The PDK used here is ASAP7 with modified .lib files: the timing, capacitance and power values were changed, while the .lef, .gds and wire RC files are unchanged. All results below are for the modified .lib, and differ from what the original PDK gives.

## config.mk

```make
export PLATFORM = asap7
export DESIGN_NAME = id_operand_fetch
export DESIGN_NICKNAME = d
export VERILOG_FILES = /design/src/rtl/rv32i_pkg.sv /design/src/rtl/operand_fwd_mux.sv /design/src/rtl/id_operand_fetch.sv
export SDC_FILE = /design/constraint.sdc
export NUM_CORES = 1
export LEC_CHECK = 0
export ABC_AREA = 1
export BUFFER_PORTS_ARGS = -buffer_cell BUFx2_ASAP7_75t_R
export CAP_MARGIN = 30
export CORE_UTILIZATION = 54
export CORNER = TC
export DETAILED_ROUTE_END_ITERATION = 10
export PLACE_DENSITY = 0.88
export SLEW_MARGIN = 40
export SYNTH_ARGS = -nofsm -noshare
export SYNTH_HDL_FRONTEND = slang
export SYNTH_SLANG_ARGS = --single-unit
export TC_NLDM_LIB_FILES = /design/modified/asap7sc7p5t_AO_RVT_TT_nldm_211120.lib /design/modified/asap7sc7p5t_INVBUF_RVT_TT_nldm_220122.lib /design/modified/asap7sc7p5t_OA_RVT_TT_nldm_211120.lib /design/modified/asap7sc7p5t_SIMPLE_RVT_TT_nldm_211120.lib /design/modified/asap7sc7p5t_SEQ_RVT_TT_nldm_220123.lib
```

## constraint.sdc

```tcl
# times in ps, capacitances in fF
create_clock -name clk -period 530 [get_ports clk]
set_clock_uncertainty 20 [all_clocks]
set_input_delay 106 -clock clk [delete_from_list [all_inputs] [get_ports clk]]
set_output_delay 106 -clock clk [all_outputs]
set_load 1 [all_outputs]
```

## src/rtl/rv32i_pkg.sv

```systemverilog
// RV32I shared definitions: widths, opcode constants, field slices and operand-use decode.
package rv32i_pkg;

    localparam int unsigned XLEN  = 32;
    localparam int unsigned REG_W = 5;
    localparam int unsigned OPC_W = 7;

    localparam int unsigned OPC_LSB = 0;
    localparam int unsigned RD_LSB  = 7;
    localparam int unsigned RS1_LSB = 15;
    localparam int unsigned RS2_LSB = 20;

    localparam logic [OPC_W-1:0] OPC_OP     = 7'b0110011;
    localparam logic [OPC_W-1:0] OPC_OP_IMM = 7'b0010011;
    localparam logic [OPC_W-1:0] OPC_LOAD   = 7'b0000011;
    localparam logic [OPC_W-1:0] OPC_STORE  = 7'b0100011;
    localparam logic [OPC_W-1:0] OPC_BRANCH = 7'b1100011;
    localparam logic [OPC_W-1:0] OPC_LUI    = 7'b0110111;
    localparam logic [OPC_W-1:0] OPC_AUIPC  = 7'b0010111;
    localparam logic [OPC_W-1:0] OPC_JAL    = 7'b1101111;
    localparam logic [OPC_W-1:0] OPC_JALR   = 7'b1100111;

    function automatic logic [OPC_W-1:0] get_opcode(input logic [XLEN-1:0] inst);
        return inst[OPC_LSB +: OPC_W];
    endfunction

    function automatic logic [REG_W-1:0] get_rd(input logic [XLEN-1:0] inst);
        return inst[RD_LSB +: REG_W];
    endfunction

    function automatic logic [REG_W-1:0] get_rs1(input logic [XLEN-1:0] inst);
        return inst[RS1_LSB +: REG_W];
    endfunction

    function automatic logic [REG_W-1:0] get_rs2(input logic [XLEN-1:0] inst);
        return inst[RS2_LSB +: REG_W];
    endfunction

    // Unknown opcodes are treated as reading rs1, so they stall conservatively.
    function automatic logic uses_rs1(input logic [OPC_W-1:0] opc);
        logic used;
        case (opc)
            OPC_LUI, OPC_AUIPC, OPC_JAL: used = 1'b0;
            OPC_OP, OPC_OP_IMM, OPC_LOAD,
            OPC_STORE, OPC_BRANCH, OPC_JALR: used = 1'b1;
            default: used = 1'b1;
        endcase
        return used;
    endfunction

    function automatic logic uses_rs2(input logic [OPC_W-1:0] opc);
        logic used;
        case (opc)
            OPC_OP, OPC_STORE, OPC_BRANCH: used = 1'b1;
            default: used = 1'b0;
        endcase
        return used;
    endfunction

endpackage

```

## src/rtl/operand_fwd_mux.sv

```systemverilog
// Priority forward select for one source operand: x0, then EX, then MA, then RF.
module operand_fwd_mux
    import rv32i_pkg::*;
(
    input  logic [REG_W-1:0] idx_i,
    input  logic             ex_wen_i,
    input  logic [REG_W-1:0] ex_wadr_i,
    input  logic [XLEN-1:0]  ex_wdata_i,
    input  logic             ma_wen_i,
    input  logic [REG_W-1:0] ma_wadr_i,
    input  logic [XLEN-1:0]  ma_wdata_i,
    input  logic [XLEN-1:0]  rf_rdata_i,
    output logic [XLEN-1:0]  data_c_o
);

    always_comb begin
        data_c_o = rf_rdata_i;
        if (idx_i == '0) begin
            data_c_o = '0;
        end else if (ex_wen_i && (ex_wadr_i == idx_i)) begin
            data_c_o = ex_wdata_i;
        end else if (ma_wen_i && (ma_wadr_i == idx_i)) begin
            data_c_o = ma_wdata_i;
        end
    end

endmodule

```

## src/rtl/id_operand_fetch.sv

```systemverilog
// Decode-stage operand fetch: RF address drive, EX/MA forwarding, load-use stall
// and a registered valid/ready bundle towards EX.
module id_operand_fetch
    import rv32i_pkg::*;
(
    input  logic             clk,
    input  logic             rst,
    input  logic             if_valid,
    output logic             if_ready,
    input  logic [XLEN-1:0]  if_inst,
    input  logic [XLEN-1:0]  if_pc,
    output logic [REG_W-1:0] ram_radr1,
    output logic [REG_W-1:0] ram_radr2,
    input  logic [XLEN-1:0]  ram_rdata1,
    input  logic [XLEN-1:0]  ram_rdata2,
    input  logic             ex_fwd_wen,
    input  logic [REG_W-1:0] ex_fwd_wadr,
    input  logic [XLEN-1:0]  ex_fwd_wdata,
    input  logic             ex_fwd_load,
    input  logic             ma_fwd_wen,
    input  logic [REG_W-1:0] ma_fwd_wadr,
    input  logic [XLEN-1:0]  ma_fwd_wdata,
    input  logic             flush,
    output logic             ex_valid,
    input  logic             ex_ready,
    output logic [XLEN-1:0]  ex_inst,
    output logic [XLEN-1:0]  ex_pc,
    output logic [XLEN-1:0]  ex_rs1_data,
    output logic [XLEN-1:0]  ex_rs2_data
);

    logic            id_valid_q, id_valid_d;
    logic [XLEN-1:0] id_inst_q, id_inst_d;
    logic [XLEN-1:0] id_pc_q, id_pc_d;
    logic            ex_valid_q, ex_valid_d;
    logic [XLEN-1:0] ex_inst_q, ex_inst_d;
    logic [XLEN-1:0] ex_pc_q, ex_pc_d;
    logic [XLEN-1:0] ex_rs1_q, ex_rs1_d;
    logic [XLEN-1:0] ex_rs2_q, ex_rs2_d;

    logic [REG_W-1:0] id_rs1_c, id_rs2_c;
    logic             rs1_hit_c, rs2_hit_c;
    logic             hazard_c, advance_c, accept_c, hold_c;
    logic [XLEN-1:0]  rs1_fwd_c, rs2_fwd_c;

    assign id_rs1_c  = get_rs1(id_inst_q);
    assign id_rs2_c  = get_rs2(id_inst_q);
    assign rs1_hit_c = uses_rs1(get_opcode(id_inst_q)) && (id_rs1_c == ex_fwd_wadr);
    assign rs2_hit_c = uses_rs2(get_opcode(id_inst_q)) && (id_rs2_c == ex_fwd_wadr);

    // A load in EX has no data yet; wait until it reaches MA.
    assign hazard_c  = id_valid_q && ex_fwd_load && ex_fwd_wen && (ex_fwd_wadr != '0)
                       && (rs1_hit_c || rs2_hit_c);
    assign advance_c = id_valid_q && !hazard_c && (!ex_valid_q || ex_ready) && !flush;
    assign if_ready  = !flush && (!id_valid_q || advance_c);
    assign accept_c  = if_valid && if_ready;

    // Re-present the held sources so the RF output stays aligned with ID across stalls.
    assign hold_c    = id_valid_q && !advance_c;
    assign ram_radr1 = hold_c ? id_rs1_c : get_rs1(if_inst);
    assign ram_radr2 = hold_c ? id_rs2_c : get_rs2(if_inst);

    operand_fwd_mux u_fwd_rs1 (
        .idx_i      (id_rs1_c),
        .ex_wen_i   (ex_fwd_wen),
        .ex_wadr_i  (ex_fwd_wadr),
        .ex_wdata_i (ex_fwd_wdata),
        .ma_wen_i   (ma_fwd_wen),
        .ma_wadr_i  (ma_fwd_wadr),
        .ma_wdata_i (ma_fwd_wdata),
        .rf_rdata_i (ram_rdata1),
        .data_c_o   (rs1_fwd_c)
    );

    operand_fwd_mux u_fwd_rs2 (
        .idx_i      (id_rs2_c),
        .ex_wen_i   (ex_fwd_wen),
        .ex_wadr_i  (ex_fwd_wadr),
        .ex_wdata_i (ex_fwd_wdata),
        .ma_wen_i   (ma_fwd_wen),
        .ma_wadr_i  (ma_fwd_wadr),
        .ma_wdata_i (ma_fwd_wdata),
        .rf_rdata_i (ram_rdata2),
        .data_c_o   (rs2_fwd_c)
    );

    always_comb begin
        id_valid_d = id_valid_q;
        id_inst_d  = id_inst_q;
        id_pc_d    = id_pc_q;
        ex_valid_d = ex_valid_q;
        ex_inst_d  = ex_inst_q;
        ex_pc_d    = ex_pc_q;
        ex_rs1_d   = ex_rs1_q;
        ex_rs2_d   = ex_rs2_q;

        if (flush) begin
            id_valid_d = 1'b0;
            ex_valid_d = 1'b0;
        end else begin
            if (accept_c) begin
                id_valid_d = 1'b1;
                id_inst_d  = if_inst;
                id_pc_d    = if_pc;
            end else if (advance_c) begin
                id_valid_d = 1'b0;
            end

            if (advance_c) begin
                ex_valid_d = 1'b1;
                ex_inst_d  = id_inst_q;
                ex_pc_d    = id_pc_q;
                ex_rs1_d   = rs1_fwd_c;
                ex_rs2_d   = rs2_fwd_c;
            end else if (ex_valid_q && ex_ready) begin
                ex_valid_d = 1'b0;
            end
        end
    end

    always_ff @(posedge clk) begin
        if (rst) begin
            id_valid_q <= 1'b0;
            id_inst_q  <= '0;
            id_pc_q    <= '0;
            ex_valid_q <= 1'b0;
            ex_inst_q  <= '0;
            ex_pc_q    <= '0;
            ex_rs1_q   <= '0;
            ex_rs2_q   <= '0;
        end else begin
            id_valid_q <= id_valid_d;
            id_inst_q  <= id_inst_d;
            id_pc_q    <= id_pc_d;
            ex_valid_q <= ex_valid_d;
            ex_inst_q  <= ex_inst_d;
            ex_pc_q    <= ex_pc_d;
            ex_rs1_q   <= ex_rs1_d;
            ex_rs2_q   <= ex_rs2_d;
        end
    end

    assign ex_valid    = ex_valid_q;
    assign ex_inst     = ex_inst_q;
    assign ex_pc       = ex_pc_q;
    assign ex_rs1_data = ex_rs1_q;
    assign ex_rs2_data = ex_rs2_q;

endmodule
```

## asap7_excerpts/config.mk

```make
# From asap7/config.mk (excerpt)
# The design's config.mk overrides what is set with ?=.
export DONT_USE_CELLS          = *x1p*_ASAP7* *xp*_ASAP7*
export DONT_USE_CELLS          += SDF* ICG*
export MIN_ROUTING_LAYER       ?= M2
export MIN_CLK_ROUTING_LAYER   ?= M4
export MAX_ROUTING_LAYER       ?= M7
```

## asap7_excerpts/tech.lef

```lef
# From asap7/lef/asap7_tech_1x_201209.lef (excerpt)
LAYER M1
  TYPE ROUTING ;
  DIRECTION VERTICAL ;
  PITCH 0.036 ;
  WIDTH 0.018 ;
END M1
LAYER M2
  TYPE ROUTING ;
  DIRECTION HORIZONTAL ;
  WIDTH 0.018 ;
  PITCH 0.045 0.036 ;
END M2
LAYER M3
  TYPE ROUTING ;
  DIRECTION VERTICAL ;
  PITCH 0.036 ;
  WIDTH 0.018 ;
END M3
LAYER M4
  TYPE ROUTING ;
  DIRECTION HORIZONTAL ;
  PITCH 0.048 ;
  WIDTH 0.024 ;
END M4
LAYER M5
  TYPE ROUTING ;
  DIRECTION VERTICAL ;
  PITCH 0.048 ;
  WIDTH 0.024 ;
END M5
LAYER M6
  TYPE ROUTING ;
  DIRECTION HORIZONTAL ;
  PITCH 0.064 ;
  WIDTH 0.032 ;
END M6
LAYER M7
  TYPE ROUTING ;
  DIRECTION VERTICAL ;
  PITCH 0.064 ;
  WIDTH 0.032 ;
  TYPE ROUTING ;
  DIRECTION VERTICAL ;
END M7
# From asap7/lef/asap7sc7p5t_28_R_1x_220121a.lef (excerpt)
SITE asap7sc7p5t
  CLASS CORE ;
  SIZE 0.054 BY 0.270 ;
END asap7sc7p5t
```

## asap7_excerpts/setRC.tcl

```tcl
# From asap7/setRC.tcl (excerpt)
# Resistance in kohm and capacitance in fF, per um of wire. Final timing uses extracted values instead.
set_layer_rc -layer M2 -resistance 4.62311E-02 -capacitance 1.84542E-01
set_layer_rc -layer M3 -resistance 3.63251E-02 -capacitance 1.53955E-01
set_layer_rc -layer M4 -resistance 2.03083E-02 -capacitance 1.89434E-01
set_layer_rc -layer M5 -resistance 1.93005E-02 -capacitance 1.71593E-01
set_layer_rc -layer M6 -resistance 1.18619E-02 -capacitance 1.76146E-01
set_layer_rc -layer M7 -resistance 1.25311E-02 -capacitance 1.47030E-01
set_wire_rc -signal -resistance 3.23151E-02 -capacitance 1.73323E-01
set_wire_rc -clock -resistance 5.13971E-02 -capacitance 1.44549E-01
```

## asap7_excerpts/modified/cells.lib

```liberty
/* modified .lib: these are not the original PDK's values */
/* An excerpt, not the whole library; the values are the modified ones that the flow read. Cells:
   for some kinds of gate, the type with the most instances after synthesis of the first run. It
   also covers part of the worst setup path after synthesis of the first run. Delay tables are given
   for some arcs of that path, cut to the rows and columns near its slews and loads. Where several
   tables fit an arc's edges, the slowest sets its delay; tables that set no delay on this path are
   left out. The other tables are samples, cut to their first index points. All files have the units
   and conditions of the first. Everything else is left out. */
/* /design/modified/asap7sc7p5t_AO_RVT_TT_nldm_211120.lib (modified) */
library (asap7sc7p5t_AO_RVT_TT_nldm_211120) {
  delay_model : table_lookup;
  capacitive_load_unit (1,ff);
  leakage_power_unit : "1pW";
  time_unit : "1ps";
  voltage_unit : "1V";
  input_threshold_pct_fall : 50;
  input_threshold_pct_rise : 50;
  nom_voltage : 0.7;
  output_threshold_pct_fall : 50;
  output_threshold_pct_rise : 50;
  slew_lower_threshold_pct_fall : 10;
  slew_lower_threshold_pct_rise : 10;
  slew_upper_threshold_pct_fall : 90;
  slew_upper_threshold_pct_rise : 90;
  lu_table_template (delay_template_7x7_x1) {
    variable_1 : input_net_transition;
    variable_2 : total_output_net_capacitance;
  }
  power_lut_template (power_template_7x7_x1) {
    variable_1 : input_transition_time;
    variable_2 : total_output_net_capacitance;
  }
  cell (AO21x1_ASAP7_75t_R) {
    area : 0.08748;
    leakage_power () {
      value : 58.2398;
    }
    pin (Y) {
      direction : output;
      function : "(A1 * A2) + (B)";
      internal_power () {
        related_pin : "B";
        when : "(!A1 * !A2)";
        rise_power (power_template_7x7_x1) {
          index_1 ("5, 10");
          index_2 ("0.72, 1.44");
          values ( \
            "0.093997, 0.0977672", \
            "0.0901282, 0.0936854" \
          );
        }
      }
    }
    pin (A1) {
      direction : input;
      capacitance : 0.578266;
    }
    pin (A2) {
      direction : input;
      capacitance : 0.592821;
    }
    pin (B) {
      direction : input;
      capacitance : 0.593566;
    }
  }
  cell (AOI22x1_ASAP7_75t_R) {
    area : 0.1458;
    pin (Y) {
      direction : output;
      function : "(!A1 * !B1) + (!A1 * !B2) + (!A2 * !B1) + (!A2 * !B2)";
      timing () {
        related_pin : "B1";
        timing_sense : negative_unate;
        timing_type : combinational;
        when : "(!A1 * !A2 * B2)";
        cell_fall (delay_template_7x7_x1) {
          index_1 ("20, 40");
          index_2 ("0.72, 1.44, 2.88");
          values ( \
            "9.80694, 11.5814, 14.9293", \
            "12.2979, 14.422, 18.2757" \
          );
        }
      }
    }
    pin (A1) {
      direction : input;
      capacitance : 1.1141;
    }
    pin (A2) {
      direction : input;
      capacitance : 1.25369;
    }
    pin (B1) {
      direction : input;
      capacitance : 1.01655;
    }
    pin (B2) {
      direction : input;
      capacitance : 1.1662;
    }
  }
}
/* /design/modified/asap7sc7p5t_INVBUF_RVT_TT_nldm_220122.lib (modified) */
library (asap7sc7p5t_INVBUF_RVT_TT_nldm_211120) {
  lu_table_template (delay_template_7x7_x1) {
    variable_1 : input_net_transition;
    variable_2 : total_output_net_capacitance;
  }
  cell (BUFx2_ASAP7_75t_R) {
    area : 0.0729;
    leakage_power () {
      value : 58.6632;
    }
    pin (Y) {
      direction : output;
      function : "A";
      timing () {
        related_pin : "A";
        timing_sense : positive_unate;
        timing_type : combinational;
        cell_fall (delay_template_7x7_x1) {
          index_1 ("20, 40, 80");
          index_2 ("11.52, 23.04");
          values ( \
            "58.5147, 84.919", \
            "67.7928, 94.0796", \
            "81.0928, 107.607" \
          );
        }
      }
    }
    pin (A) {
      direction : input;
      capacitance : 0.673192;
    }
  }
  cell (INVx1_ASAP7_75t_R) {
    area : 0.04374;
    leakage_power () {
      value : 33.2532;
    }
    pin (Y) {
      direction : output;
      function : "!A";
      timing () {
        related_pin : "A";
        timing_sense : negative_unate;
        timing_type : combinational;
        cell_rise (delay_template_7x7_x1) {
          index_1 ("5, 10, 20");
          index_2 ("0.72, 1.44, 2.88");
          values ( \
            "6.42365, 9.15236, 14.4852", \
            "8.0904, 10.8028, 16.101", \
            "10.7817, 14.1998, 19.6831" \
          );
        }
      }
    }
    pin (A) {
      direction : input;
      capacitance : 0.77491;
    }
  }
}
/* /design/modified/asap7sc7p5t_OA_RVT_TT_nldm_211120.lib (modified) */
library (asap7sc7p5t_OA_RVT_TT_nldm_211120) {
  lu_table_template (delay_template_7x7_x1) {
    variable_1 : input_net_transition;
    variable_2 : total_output_net_capacitance;
  }
  cell (OA21x2_ASAP7_75t_R) {
    area : 0.10206;
    leakage_power () {
      value : 94.2457;
    }
    pin (Y) {
      direction : output;
      function : "(A1 * B) + (A2 * B)";
    }
    pin (A1) {
      direction : input;
      capacitance : 0.626793;
    }
    pin (A2) {
      direction : input;
      capacitance : 0.660927;
    }
    pin (B) {
      direction : input;
      capacitance : 0.647099;
    }
  }
  cell (OAI21x1_ASAP7_75t_R) {
    area : 0.11664;
    pin (Y) {
      direction : output;
      function : "(!A1 * !A2) + (!B)";
      timing () {
        related_pin : "A2";
        timing_sense : negative_unate;
        timing_type : combinational;
        cell_rise (delay_template_7x7_x1) {
          index_1 ("10, 20");
          index_2 ("5.76, 11.52");
          values ( \
            "30.7401, 52.5828", \
            "33.3692, 55.1785" \
          );
        }
      }
    }
    pin (A1) {
      direction : input;
      capacitance : 1.25701;
    }
    pin (A2) {
      direction : input;
      capacitance : 1.07632;
    }
    pin (B) {
      direction : input;
      capacitance : 1.41328;
    }
  }
}
/* /design/modified/asap7sc7p5t_SIMPLE_RVT_TT_nldm_211120.lib (modified) */
library (asap7sc7p5t_SIMPLE_RVT_TT_nldm_211120) {
  lu_table_template (delay_template_7x7_x1) {
    variable_1 : input_net_transition;
    variable_2 : total_output_net_capacitance;
  }
  power_lut_template (power_template_7x7_x1) {
    variable_1 : input_transition_time;
    variable_2 : total_output_net_capacitance;
  }
  cell (AND3x1_ASAP7_75t_R) {
    area : 0.08748;
    leakage_power () {
      value : 48.3648;
    }
    pin (Y) {
      direction : output;
      function : "(A * B * C)";
    }
    pin (A) {
      direction : input;
      capacitance : 0.707706;
    }
    pin (B) {
      direction : input;
      capacitance : 0.663618;
    }
    pin (C) {
      direction : input;
      capacitance : 0.662748;
    }
  }
  cell (AND3x2_ASAP7_75t_R) {
    area : 0.10206;
    pin (Y) {
      direction : output;
      function : "(A * B * C)";
      timing () {
        related_pin : "B";
        timing_sense : positive_unate;
        timing_type : combinational;
        cell_rise (delay_template_7x7_x1) {
          index_1 ("5, 10, 20");
          index_2 ("2.88, 5.76");
          values ( \
            "25.3797, 30.9256", \
            "26.2995, 31.8466", \
            "28.119, 33.6612" \
          );
        }
      }
    }
    pin (A) {
      direction : input;
      capacitance : 0.70855;
    }
    pin (B) {
      direction : input;
      capacitance : 0.660966;
    }
    pin (C) {
      direction : input;
      capacitance : 0.700937;
    }
  }
  cell (NAND2x1_ASAP7_75t_R) {
    area : 0.08748;
    leakage_power () {
      value : 46.5301;
    }
    pin (Y) {
      direction : output;
      function : "(!A) + (!B)";
      timing () {
        related_pin : "B";
        timing_sense : negative_unate;
        timing_type : combinational;
        cell_fall (delay_template_7x7_x1) {
          index_1 ("40, 80");
          index_2 ("0.72, 1.44");
          values ( \
            "12.5166, 16.3922", \
            "15.5017, 20.7463" \
          );
        }
      }
      internal_power () {
        related_pin : "B";
        rise_power (power_template_7x7_x1) {
          index_1 ("5, 10");
          index_2 ("0.72, 1.44");
          values ( \
            "0.158994, 0.165319", \
            "0.152739, 0.157694" \
          );
        }
      }
    }
    pin (A) {
      direction : input;
      capacitance : 1.11891;
    }
    pin (B) {
      direction : input;
      capacitance : 1.11907;
    }
  }
  cell (NOR2x1_ASAP7_75t_R) {
    area : 0.08748;
    leakage_power () {
      value : 35.287;
    }
    pin (Y) {
      direction : output;
      function : "(!A * !B)";
      timing () {
        related_pin : "B";
        timing_sense : negative_unate;
        timing_type : combinational;
        cell_rise (delay_template_7x7_x1) {
          index_1 ("40, 80");
          index_2 ("0.72, 1.44");
          values ( \
            "14.108, 18.3725", \
            "17.9103, 23.7222" \
          );
        }
      }
    }
    pin (A) {
      direction : input;
      capacitance : 1.24169;
    }
    pin (B) {
      direction : input;
      capacitance : 1.2613;
    }
  }
  cell (OR4x1_ASAP7_75t_R) {
    area : 0.10206;
    leakage_power () {
      value : 49.7431;
    }
    pin (Y) {
      direction : output;
      function : "(A) + (B) + (C) + (D)";
      timing () {
        related_pin : "A";
        timing_sense : positive_unate;
        timing_type : combinational;
        cell_rise (delay_template_7x7_x1) {
          index_1 ("5, 10, 20");
          index_2 ("0.72, 1.44, 2.88");
          values ( \
            "11.3371, 13.9122, 18.8036", \
            "12.7608, 15.3238, 20.2196", \
            "15.2093, 17.7738, 22.6761" \
          );
        }
      }
    }
    pin (A) {
      direction : input;
      capacitance : 0.71541;
    }
    pin (B) {
      direction : input;
      capacitance : 0.662226;
    }
    pin (C) {
      direction : input;
      capacitance : 0.657332;
    }
    pin (D) {
      direction : input;
      capacitance : 0.680678;
    }
  }
  cell (XOR2x2_ASAP7_75t_R) {
    area : 0.16038;
    leakage_power () {
      value : 100.504;
    }
    pin (Y) {
      direction : output;
      function : "(A * !B) + (!A * B)";
      timing () {
        related_pin : "B";
        timing_sense : negative_unate;
        timing_type : combinational;
        when : "A";
        cell_rise (delay_template_7x7_x1) {
          index_1 ("5, 10");
          index_2 ("1.44, 2.88");
          values ( \
            "28.9557, 32.3291", \
            "30.5047, 33.8783" \
          );
        }
      }
    }
    pin (A) {
      direction : input;
      capacitance : 1.00371;
    }
    pin (B) {
      direction : input;
      capacitance : 1.05951;
    }
  }
}
/* /design/modified/asap7sc7p5t_SEQ_RVT_TT_nldm_220123.lib (modified) */
library (asap7sc7p5t_SEQ_RVT_TT_nldm_220123) {
  lu_table_template (delay_template_7x7) {
    variable_1 : input_net_transition;
    variable_2 : total_output_net_capacitance;
  }
  power_lut_template (passive_power_template_7x1) {
    variable_1 : input_transition_time;
  }
  cell (DFFHQNx1_ASAP7_75t_R) {
    area : 0.2916;
    leakage_power () {
      value : 114.868;
    }
    pin (QN) {
      direction : output;
      function : "IQN";
      timing () {
        related_pin : "CLK";
        timing_sense : non_unate;
        timing_type : rising_edge;
        cell_rise (delay_template_7x7) {
          index_1 ("5, 10");
          index_2 ("0.72, 1.44, 2.88");
          values ( \
            "54.3873, 60.0399, 69.2461", \
            "56.3891, 62.0481, 71.2562" \
          );
        }
      }
    }
    pin (CLK) {
      direction : input;
      capacitance : 0.474736;
      internal_power () {
        when : "(!D * !QN)";
        fall_power (passive_power_template_7x1) {
          index_1 ("5, 10, 20");
          values ( \
            "0.642697, 0.638854, 0.632247" \
          );
        }
      }
    }
    pin (D) {
      direction : input;
      capacitance : 0.558822;
    }
    ff (IQN,IQNN) {
      clocked_on : "CLK";
      next_state : "!D";
    }
  }
}
```

(results with the modified .lib)
======== The excerpt's cells in the synthesized netlist of the first run ========
cells by type
  library cell      number  area of all instances (µm²)
  AO21x1            265     23.182
  DFFHQNx1          194     56.570
  INVx1             137     5.992
  NAND2x1           135     11.810
  AND3x1            134     11.722
  BUFx2             81      5.905
  XOR2x2            20      3.208
  NOR2x1            16      1.400
  OA21x2            6       0.612
  OAI21x1           3       0.350
  AND3x2            2       0.204
  AOI22x1           1       0.146
  OR4x1             1       0.102
  other types (11)  299     38.389
  total             1294    159.593

======== Cell delays on the worst setup path before layout of the first run ========
Ideal clock, no wire load.
launch
  path type ............................... input port to output port
  input arrival ........................... 106.0 ps
arc by arc
  library cell  timing arc  transitions   slew at the input (ps)  output load (fF)  arc delay (ps)  output arrival (ps)
  XOR2x2        B to Y      fall to rise  0.0                     0.63              25.5            131.5
  AND2x2        B to Y      rise to rise  9.2                     0.66              14.9            146.4
  AND3x2        B to Y      rise to rise  6.8                     5.57              30.9            177.3
  AOI22x1       B1 to Y     rise to fall  25.5                    1.08              11.4            188.7
  OAI21x1       A2 to Y     fall to rise  14.0                    8.15              40.9            229.5
  NAND2x1       B to Y      rise to fall  75.0                    1.35              19.5            249.1
  BUFx2         A to Y      fall to fall  24.2                    12.58             62.9            311.9
  NOR2x1        B to Y      fall to rise  64.5                    0.59              15.5            327.4
  AO21x1        B to Y      rise to rise  19.4                    1.00              15.2            342.7
at the end point
  data arrival time ....................... 342.7 ps
  data required time ...................... 404.0 ps
  path slack .............................. 61.3 ps

(results with the modified .lib)
==> results of run 1 <==
## power breakdown
group          internal (mW)  total [mW]  switching (mW)
Clock                  0.125       0.355           0.230
Combinational         0.0847       0.202           0.118
Sequential             0.504       0.515          0.0105
Total                  0.715        1.07           0.358
## how the worst max path moves through the flow
| stage | startpoint | to | slack [ps] |
|---|---|---|---|
| after floorplan | ex_fwd_wadr[1] | ram_radr1[0] | 61 |
| after global placement | ex_fwd_wadr[4] | ram_radr2[0] | 19 |
| after detailed placement | ex_fwd_wadr[4] | ram_radr2[4] | 14 |
| after CTS | id_inst_q[4] | if_ready | -39 |
| after global routing | id_inst_q[0] | ram_radr2[4] | -56 |
| final | id_inst_q[4] | ram_radr1[0] | -40 |
## per-stage QoR
stage	util, %	cell area, um2
after floorplan	-	160
after CTS	71.6	209
after global placement	63.0	183
after global routing	71.9	209
final	71.9	209
after detailed placement	63.3	184
## worst max-delay path, delay by kind of cell, from the launching register on
family                 cells  cell delay [ps]
flip-flops                 1               83
buffers and inverters      2               44
AND/OR/NAND/NOR            4               88
AO/OA/AOI/OAI              4               85
## placed cells by master (no fill, tap or decap), drive strengths merged
cell	synthesis	final
CKINVDC	0	9
AND2	6	6
AND4	1	1
XOR2	20	20
OA211	1	1
NOR2	16	16
AND3	136	136
OA21	6	6
NAND3	64	64
OAI21	3	3
NAND2	135	137
AOI22	1	1
AND5	2	2
AOI21	190	190
OR4	1	1
INV	137	143
BUF	115	646
AO21	265	265
DFFHQN	194	194
OR3	1	1
## state kept, by name (all words and copies together) (netlist names)
name         count
id_inst_q       32
ex_rs1_data     32
id_pc_q         32
ex_valid         1
ex_rs2_data     32
ex_pc           32
id_valid_q       1
ex_inst         32
## per-layer routing
metal	vias to the layer above	track usage [%]	wire [um]
M7	-	0	0
M6	0	0	0
M5	0	4.53	232
M4	256	4.87	690
M3	1396	31.1	2280
M2	7375	30.6	1390
M1	5392	-	-
## timing repair
item,in CTS,in global routing
gates cloned,2,0
setup buffers,5,1
hold buffers,218,10
gates resized for setup,18,2
endpoints found under the setup margin,11,11
endpoints found under the hold margin,132,10
pin swaps,6,2
## area by class of cell
| type | instances | area (um2) | share of cell area [%] |
|---|---|---|---|
| Multi-Input combinational cell | 850 | 86.6 | 41.3 |
| Sequential cell | 194 | 56.6 | 27.0 |
| Timing Repair Buffer | 629 | 49.2 | 23.5 |
| Inverter | 137 | 6.05 | 2.89 |
| Clock inverter | 15 | 3.94 | 1.88 |
| Tap cell | 126 | 3.67 | 1.75 |
| Clock buffer | 17 | 3.37 | 1.61 |
## cell families after synthesis
kind of cell           Yosys count  synth area share (%)
AND/OR/NAND/NOR                362                  22.8
XOR/XNOR                        20                  2.01
AO/OA/AOI/OAI                  466                  29.2
buffers and inverters          252                  10.5
flip-flops                     194                  35.4
==> results.ini, run 1 <==
[critical_path]
r2r-end=id_inst_q[11]
cp-start-kind=flop
cp_slowest_cell=DFFHQNx1
path_class=reg2out
rr_worst_depth=13
critical_path_peak_fanout=5
r2r_slack_ps=8
crit_required_ps=404
end_kind=primary output
worstPathCellList=INVx2 > NOR2x1 > AO21x1 > NAND2x1 > AOI22x1 > OAI21x1 > NAND2x2 > NOR2x1 > AO21x1 > BUFx3
max_stage_delay_ps=83
crit_arrival_ps=444
r2r-start=id_inst_q[4]

[floorplan]
std_cell_rows=63
floorplan.core_area_um2=291
die_y_um=19.2
dieArea_um2=368
start_util_pct=54.8
ioPinCount=350
die_w_um=19.2

[clock_tree]
cts_tree=done
path_clk_slew_ps=32
htreeDepth=4
clk_latency_ps=141
cts.path.max_buffers=2
clock-sinks=194
clock-root-buffer=BUFx4
cts_buffers=17

[synth]
synth_top_area_share_pct=35.4
async_flop_share_pct=0
ys_ff_latch=194
synth_ff_type=DFFHQNx1
synth_fp_nets=1504
synth_common_cells=AO21x1, DFFHQNx1, AOI21x1
synthDistinctLibCells=24
synth_area_leader_cell=DFFHQNx1
syn_avg_cell_area_um2=0.123
synthMostInstantiatedCell=AO21x1
ys_seq_area_share_pct=35.4
netlist_area_um2=160
synth.area.top_cells=DFFHQNx1, AO21x1, AOI21x1
syn_inst=1294
ys_warn_count=1

[timing]
holdWs_ps=6.16
rsz0062_at_grt=true
final-hold-violation-count=0
maxSlewHeadroom_pct=37.7
min_period_ps=570
fmax_mhz=1750
finalCritPeriodShare_pct=108
slew_violations=0
setup-tns-final_ps=-403
setup_slack_ps=-39.8
setup_viol=11
tightest_slew_ps=199

[worst_hold_path]
hold-path-endpoint=ex_rs2_data[19]
hp-start=ram_rdata2[19]
hold_path.class=in2reg
min_path_cells=5

[cells_and_area]
area_growth_pct=31.2
drive_above_1_share_pct=38.2
nFillCells=1221
final_cells=1968
diodes=0
nets=2039

[power_and_ir_drop]
power.density_nw_per_um2=5120
ir_drop_v=0.00226
p_leak_nw=92.4
totalPowerFinal_mw=1.07

[detailed_routing]
post-route-drc-count=0
detail_route.vias_per_cell=7.33
num_vias=14400
post_drt_wl_per_cell_um=2.34
routed_wl_um=4600
first_pass_iters=4
postRouteAntennaNets=0
drt_iter0_markers=370

[global_routing]
grt_pass1_wl_um=6900
grt_pass1_vias=13400
grt-ovfl-total=0
grt_max_degree=77
track_usage_pct=14.6

[run]
maxCapViolCount=0

[place]
place_inst=1700
place_ws_ps=14.2
place_hpwl_um=3040
port_buffers=349
gp_congestion=0.602

[status]
violations=setup timing
status=finished with violations

(Power assumes the default switching activity.)
==> run 2: changes to the inputs <==
- CORE_UTILIZATION: 54 -> 55
- SYNTH_HIERARCHICAL: default -> 1
- SYNTH_MINIMUM_KEEP_SIZE: default -> 0
(results with the modified .lib)
==> run 2 against run 1 <==
The flow still finishes with violations (setup timing); count of clock-buffer cells in the layout rose by 1; final area rose by 9.4%; global-route usage fell by 0.39 points; die area rose by 9.1%; worst hold slack improved by 1.5 ps; critical path depth did not move; via count rose by 3.3%; sequential cell count did not move; area after synthesis rose by 12%; non-clock buffer count rose by 42; sequential power rose by 2%.
==> results.ini, run 2 <==
[status]
status=finished with violations
violations=setup timing

[cells_and_area]
post-route-cell-area_um2=229  ; +9.4%
drive_above_1_share_pct=43.7  ; +5.5 points
mostFrequentLayoutCells=BUFx2, AOI21x1, INVx1, DFFHQNx1, AO21x1
final_common_cell=BUFx2
area_growth_pct=27.8
diodes=0  ; unchanged
nets=2117  ; +3.8%

[synth]
synth_area_leader_cell=DFFHQNx1
netlist_area_um2=179  ; +12%
syn_inst=1333  ; +3.0%
synth_common_cells=AOI21x1, INVx1, DFFHQNx1
syn_avg_cell_area_um2=0.134  ; +9.0%
synth.area.top_cells=DFFHQNx1, AOI21x1, AO31x2
synth_fp_nets=1543  ; +2.6%
synthDistinctLibCells=34  ; +42%
synth_ff_type=DFFHQNx1
async_flop_share_pct=0  ; unchanged
ys_warn_count=34  ; +33
ys_seq_area_share_pct=31.6  ; -3.9 points
synthMostInstantiatedCell=AOI21x1
ys_ff_latch=194  ; unchanged
synth_top_area_share_pct=31.6  ; -3.9 points

[floorplan]
floorplan.core_area_um2=320  ; +10%
dieArea_um2=402  ; +9.1%
start_util_pct=55.9  ; +1.1 points
die_y_um=20.0  ; +4.5%
std_cell_rows=66  ; +4.8%
ioPinCount=350  ; unchanged
die_w_um=20.0  ; +4.5%

[detailed_routing]
num_vias=14900  ; +3.3%
drt_iter0_markers=295  ; -20%
postRouteAntennaNets=0  ; unchanged
wl_m4_um=645  ; -6.5%
detail_route.vias_per_cell=7.26  ; -0.95%
post_drt_wl_per_cell_um=2.34  ; about the same
routed_wl_um=4800  ; +4.4%
wl_m2_um=1570  ; +13%
first_pass_iters=4  ; unchanged
post-route-drc-count=0  ; unchanged
dr_wl_m3_um=2390  ; +4.7%

[power_and_ir_drop]
p_leak_nw=95.6  ; +3.4%
power.density_nw_per_um2=5000  ; -2.4%
ir_drop_v=0.00258  ; +14%

[worst_hold_path]
hold_path.class=in2reg

[critical_path]
worstPathCellList=NOR2x1 > NOR2x1 > NAND2x1 > NOR2x1 > AOI22x1 > OAI21x1 > BUFx6f > AND3x1 > AO21x1 > BUFx3
crit_arrival_ps=441  ; -3 ps
crit_path_end=ram_radr1[0]
end_kind=primary output
critical_path_peak_fanout=8  ; +3
cpMostUsedCell=NOR2x1
max_stage_delay_ps=89  ; +6 ps
r2r-start=id_inst_q[20]
r2r-end=id_pc_q[29]
cp_slowest_cell=DFFHQNx1
r2r_slack_ps=15  ; +7 ps
path_class=reg2out
startpoint=id_inst_q[20]
rr_worst_depth=15  ; +2
crit_required_ps=404  ; about the same
cp-start-kind=flop

[clock_tree]
cts.path.max_buffers=2  ; unchanged
clock-sinks=194  ; unchanged
clock-root-buffer=BUFx4
path_clk_slew_ps=29  ; -3 ps
cts_tree=done
htreeDepth=4  ; unchanged
clk_latency_ps=140  ; about the same
cts_buffers=17  ; unchanged

[place]
placed_cell_area_um2=201  ; +9.3%
place_hpwl_um=3140  ; +3.3%
gp_congestion=0.570  ; -5.3%
port_buffers=349  ; unchanged

[timing]
tightest_slew_ps=193  ; -5.92 ps
setup_slack_ps=-36.8  ; +3.07 ps
rsz0062_at_grt=true
maxSlewHeadroom_pct=39.6  ; +1.9 points
finalCritPeriodShare_pct=107  ; -0.58 points
final-hold-violation-count=0  ; unchanged
slew_violations=0  ; unchanged
min_period_ps=567  ; -3.07 ps
setup-tns-final_ps=-333  ; +70.2 ps
fmax_mhz=1760  ; +0.54%
setup_viol=11  ; unchanged

[global_routing]
grt_pass1_vias=14200  ; +5.8%
grt_pass1_wl_um=7420  ; +7.5%
grt-ovfl-total=0  ; unchanged
grt_max_degree=74  ; -3.9%
track_usage_pct=14.2  ; -0.39 points

[run]
maxCapViolCount=0  ; unchanged

[run 2: cell count changes after synthesis, moves of 64 or more]
cell,before,now
AND3x1,134,17
AO21x1,265,127
AO31x2,0,64
AOI21x1,190,309
INVx1,137,213
NAND2x1,135,70
OAI21x1,3,67
[run 2: cells by family after synthesis]
kind of cell | Yosys count | synth area share, %
xor gates and xnor gates | 24 | 2.18
and+or+nand+nor | 184 | 12.1
buffers and inverters | 331 | 13.0
DFF | 194 | 31.6
AOI/OAI and AO/OA | 600 | 41.1
[run 2: power by group]
part / total, mW / switching (mW) / internal [mW] / leakage, nW
Clock: 0.324 / 0.205 / 0.119 / 3.54
Sequential: 0.526 / 0.0154 / 0.510 / 21.5
Combinational: 0.295 / 0.172 / 0.123 / 70.5
Total: 1.14 / 0.392 / 0.752 / 95.6
[run 2: stage by stage]
stage / std cells / setup slack (ps) / total power, mW / hold slack [ps] / utilization, %
floorplan: 1333 / 94.8 / 0.741 / 35.5 / -
global placement: 1734 / 23.3 / 0.794 / 36.1 / 62.5
detailed placement: 1739 / 12.7 / 0.800 / 37.2 / 62.9
CTS: 2038 / -33.1 / 1.14 / 0.0156 / 71.1
global route: 2052 / -50.3 / 1.17 / 0.731 / 71.5
finish: 2052 / -36.8 / 1.14 / 7.64 / 71.5
[run 2: per-layer routing]
layer	vias to the layer above	part of all wire, %	track usage (%)
M7	-	0	0
M6	0	0	0
M5	2	4.0	3.84
M4	206	13	5.14
M3	1277	50	29.8
M2	7825	33	30.3
M1	5581	-	-
[run 2: what timing repair did]
item                                   CTS  global route
setup buffers                            7             1
hold buffers                           259            12
gates resized for setup                 14             2
endpoints found under the hold margin  130            12
setup endpoints to repair               11            11
pin swaps                                2             2
cloned                                   1             1
[run 2: worst max-delay path, delay by kind of cell (launching register included)]
family,cells,cell delay (ps)
buffers and inverters,2,69
AOI/OAI and AO/OA,3,56
DFF,1,89
and+or+nand+nor,5,85
[run 2: final cells by class]
| class | instances | area [um2] |
|---|---|---|
| Timing Repair Buffer | 671 | 53.1 |
| Multi-Input combinational cell | 809 | 99.5 |
| Fill cell | 1282 | 91.4 |
| Clock inverter | 14 | 3.00 |
| Tap cell | 132 | 3.85 |
| Clock buffer | 18 | 3.54 |
| Inverter | 214 | 9.45 |
| Sequential cell | 194 | 56.6 |
[run 2: how the worst min path moves through the flow]
stage	startpoint	end	slack [ps]	cells past startpoint
after global placement	id_inst_q[25]	ex_inst[25]	36	1
after detailed placement	id_inst_q[29]	ex_inst[29]	37	1
final	if_inst[24]	id_inst_q[24]	8	4
after floorplan	id_inst_q[10]	ex_inst[10]	36	1
after global routing	if_inst[24]	id_inst_q[24]	0.7	4
after CTS	ex_fwd_wdata[2]	ex_rs2_data[2]	0.02	6
==> run 3: changes to the inputs <==
- clock period: 530 -> 570 ps (I/O delays scaled with it)
(results with the modified .lib)
==> run 3 against run 2 <==
The run still ends with setup timing unresolved; global-route usage is 0.67 points lower; count of clock-buffer cells in the layout is 1 higher; non-clock buffer count is 80 lower; largest cell class unchanged; final area is 2.3% lower.
==> results.ini, run 3 (synthesis results as in run 2) <==
[critical_path]
path_buf_inv=3  ; +1
critical_path_peak_fanout=7  ; -1
max_stage_delay_ps=82  ; -7 ps
cp-start-kind=flop
critPathTopFamily=buffers and inverters
worstPathCellList=INVx2 > NOR2x1 > AO21x1 > AOI21x1 > AOI22x1 > OAI21x1 > BUFx6f > AND3x1 > AO21x1 > BUFx3
path_class=reg2out
crit_required_ps=436  ; +32 ps
cp_slowest_cell=DFFHQNx1
crit_arrival_ps=444  ; +4 ps
end_kind=primary output
cpMostUsedCell=AO21x1

[clock_tree]
cts_buffers=17  ; unchanged
clock-root-buffer=BUFx4
cts.path.max_buffers=2  ; unchanged
clk_latency_ps=141  ; about the same
path_clk_slew_ps=29  ; about the same
clock-sinks=194  ; unchanged
cts_tree=done
htreeDepth=4  ; unchanged

[place]
place_ws_ps=53.5  ; +40.8 ps
place_hpwl_um=3110  ; -0.78%
gp_congestion=0.569  ; -0.21%
port_buffers=349  ; unchanged
place_inst=1735  ; -0.23%
placed_cell_area_um2=202  ; about the same

[timing]
slew_violations=0  ; unchanged
setup_slack_ps=-8.33  ; +28.4 ps
holdWs_ps=6.56  ; -1.08 ps
rsz0062_at_grt=true
setup_viol=7  ; -4
final-hold-violation-count=0  ; unchanged
min_period_ps=578
fmax_mhz=1730
finalCritPeriodShare_pct=101
tightest_slew_ps=185  ; -8.37 ps
maxSlewHeadroom_pct=42.2  ; +2.6 points

[global_routing]
grt_max_degree=80  ; +8.1%
grt_pass1_vias=13700  ; -3.6%
grt-ovfl-total=0  ; unchanged
track_usage_pct=13.6  ; -0.67 points
grt_pass1_wl_um=7080  ; -4.6%

[detailed_routing]
first_pass_iters=4  ; unchanged
wl_m2_um=1540  ; -2.3%
num_vias=14300  ; -4.0%
routed_wl_um=4580  ; -4.5%
drt_iter0_markers=290  ; -1.7%
post_drt_wl_per_cell_um=2.33  ; -0.58%
postRouteAntennaNets=0  ; unchanged
detail_route.vias_per_cell=7.25  ; about the same
post-route-drc-count=0  ; unchanged
dr_wl_m3_um=2270  ; -4.8%
wl_m4_um=583  ; -9.6%

[floorplan]
ioPinCount=350  ; unchanged
dieArea_um2=402  ; unchanged
die_w_um=20.0  ; unchanged
die_y_um=20.0  ; unchanged
floorplan.core_area_um2=320  ; unchanged
std_cell_rows=66  ; unchanged
start_util_pct=55.9  ; unchanged

[cells_and_area]
drive_above_1_share_pct=41.1  ; -2.6 points
final_common_cell=BUFx2
diodes=0  ; unchanged
final_cells=1971  ; -3.9%
mostFrequentLayoutCells=BUFx2, AOI21x1, INVx1, DFFHQNx1, AO21x1
post-route-cell-area_um2=224  ; -2.3%
nets=2036  ; -3.8%
nFillCells=1273  ; -0.70%
area_growth_pct=24.9

[run]
maxCapViolCount=0  ; unchanged

[status]
status=finished with violations
violations=setup timing

[worst_hold_path]
hold_path.class=in2reg

[power_and_ir_drop]
ir_drop_v=0.00205  ; -20%
p_leak_nw=94.4  ; -1.3%
power.density_nw_per_um2=4690  ; -6.1%

run 3: cell count changes in the layout (fill, tap and decap cells not counted), sizes merged:
cell,delta
BUF,-79
INV,+1
NAND2,-1
CKINVDC,-2
run 3: final timing paths:
path / from / endpoint / slack (ps) / depth (start not counted)
worst max-delay path: id_inst_q[4] / ram_radr1[2] / -8 / 10
worst min register to register: id_pc_q[24] / ex_pc[24] / 29 / 1
worst max register to register: id_inst_q[4] / ex_rs1_data[20] / 20 / 12
worst min-delay path: if_inst[27] / id_inst_q[27] / 7 / 4
run 3: metal layers:
layer | part of all wire (%) | track usage (%) | up-vias
M3 | 50 | 27.8 | 1171
M4 | 13 | 4.73 | 191
M1 | - | - | 5421
M6 | 0 | 0.0312 | 0
M2 | 34 | 29.4 | 7511
M7 | 0 | 0.0139 | -
M5 | 4.1 | 3.98 | 0
run 3: through the flow:
step / setup TNS [ps] / total power, mW / utilization [%]
after global routing: -230 / 1.07 / 69.8
after floorplan: 0 / 0.689 / -
after CTS: -55.0 / 1.04 / 69.1
after global placement: 0 / 0.737 / 62.0
after detailed placement: 0 / 0.744 / 62.9
final: -39.1 / 1.05 / 69.8
run 3: final cells by class:
type / count / area, um2 / share of cell area, %
multi-input cells: 808 / 99.3 / 44.4
flip-flops and latches: 194 / 56.6 / 25.3
repair buffers: 591 / 48.5 / 21.7
inverters: 214 / 9.45 / 4.22
well taps: 132 / 3.85 / 1.72
clock buffers: 19 / 3.62 / 1.62
clock inverters: 13 / 2.43 / 1.09
run 3: what timing repair did:
item,in CTS,in global routing
setup buffers,4,0
resized for setup,14,0
cloned,0,0
hold buffers,182,13
endpoints found under the hold margin,129,11
pin swaps,2,1
setup endpoints to repair,10,11
run 3: tightest hold or removal path, cell delays in order:
cell,delay (ps)
BUFx2,21
BUFx2,27
NAND3x1,15
AOI21x1,8
run 3: report_power, final:
part	switching [mW]	leakage, nW	internal, mW	total (mW)
Combinational	0.155	69.4	0.110	0.266
Clock	0.186	3.42	0.110	0.296
Sequential	0.0141	21.5	0.475	0.489
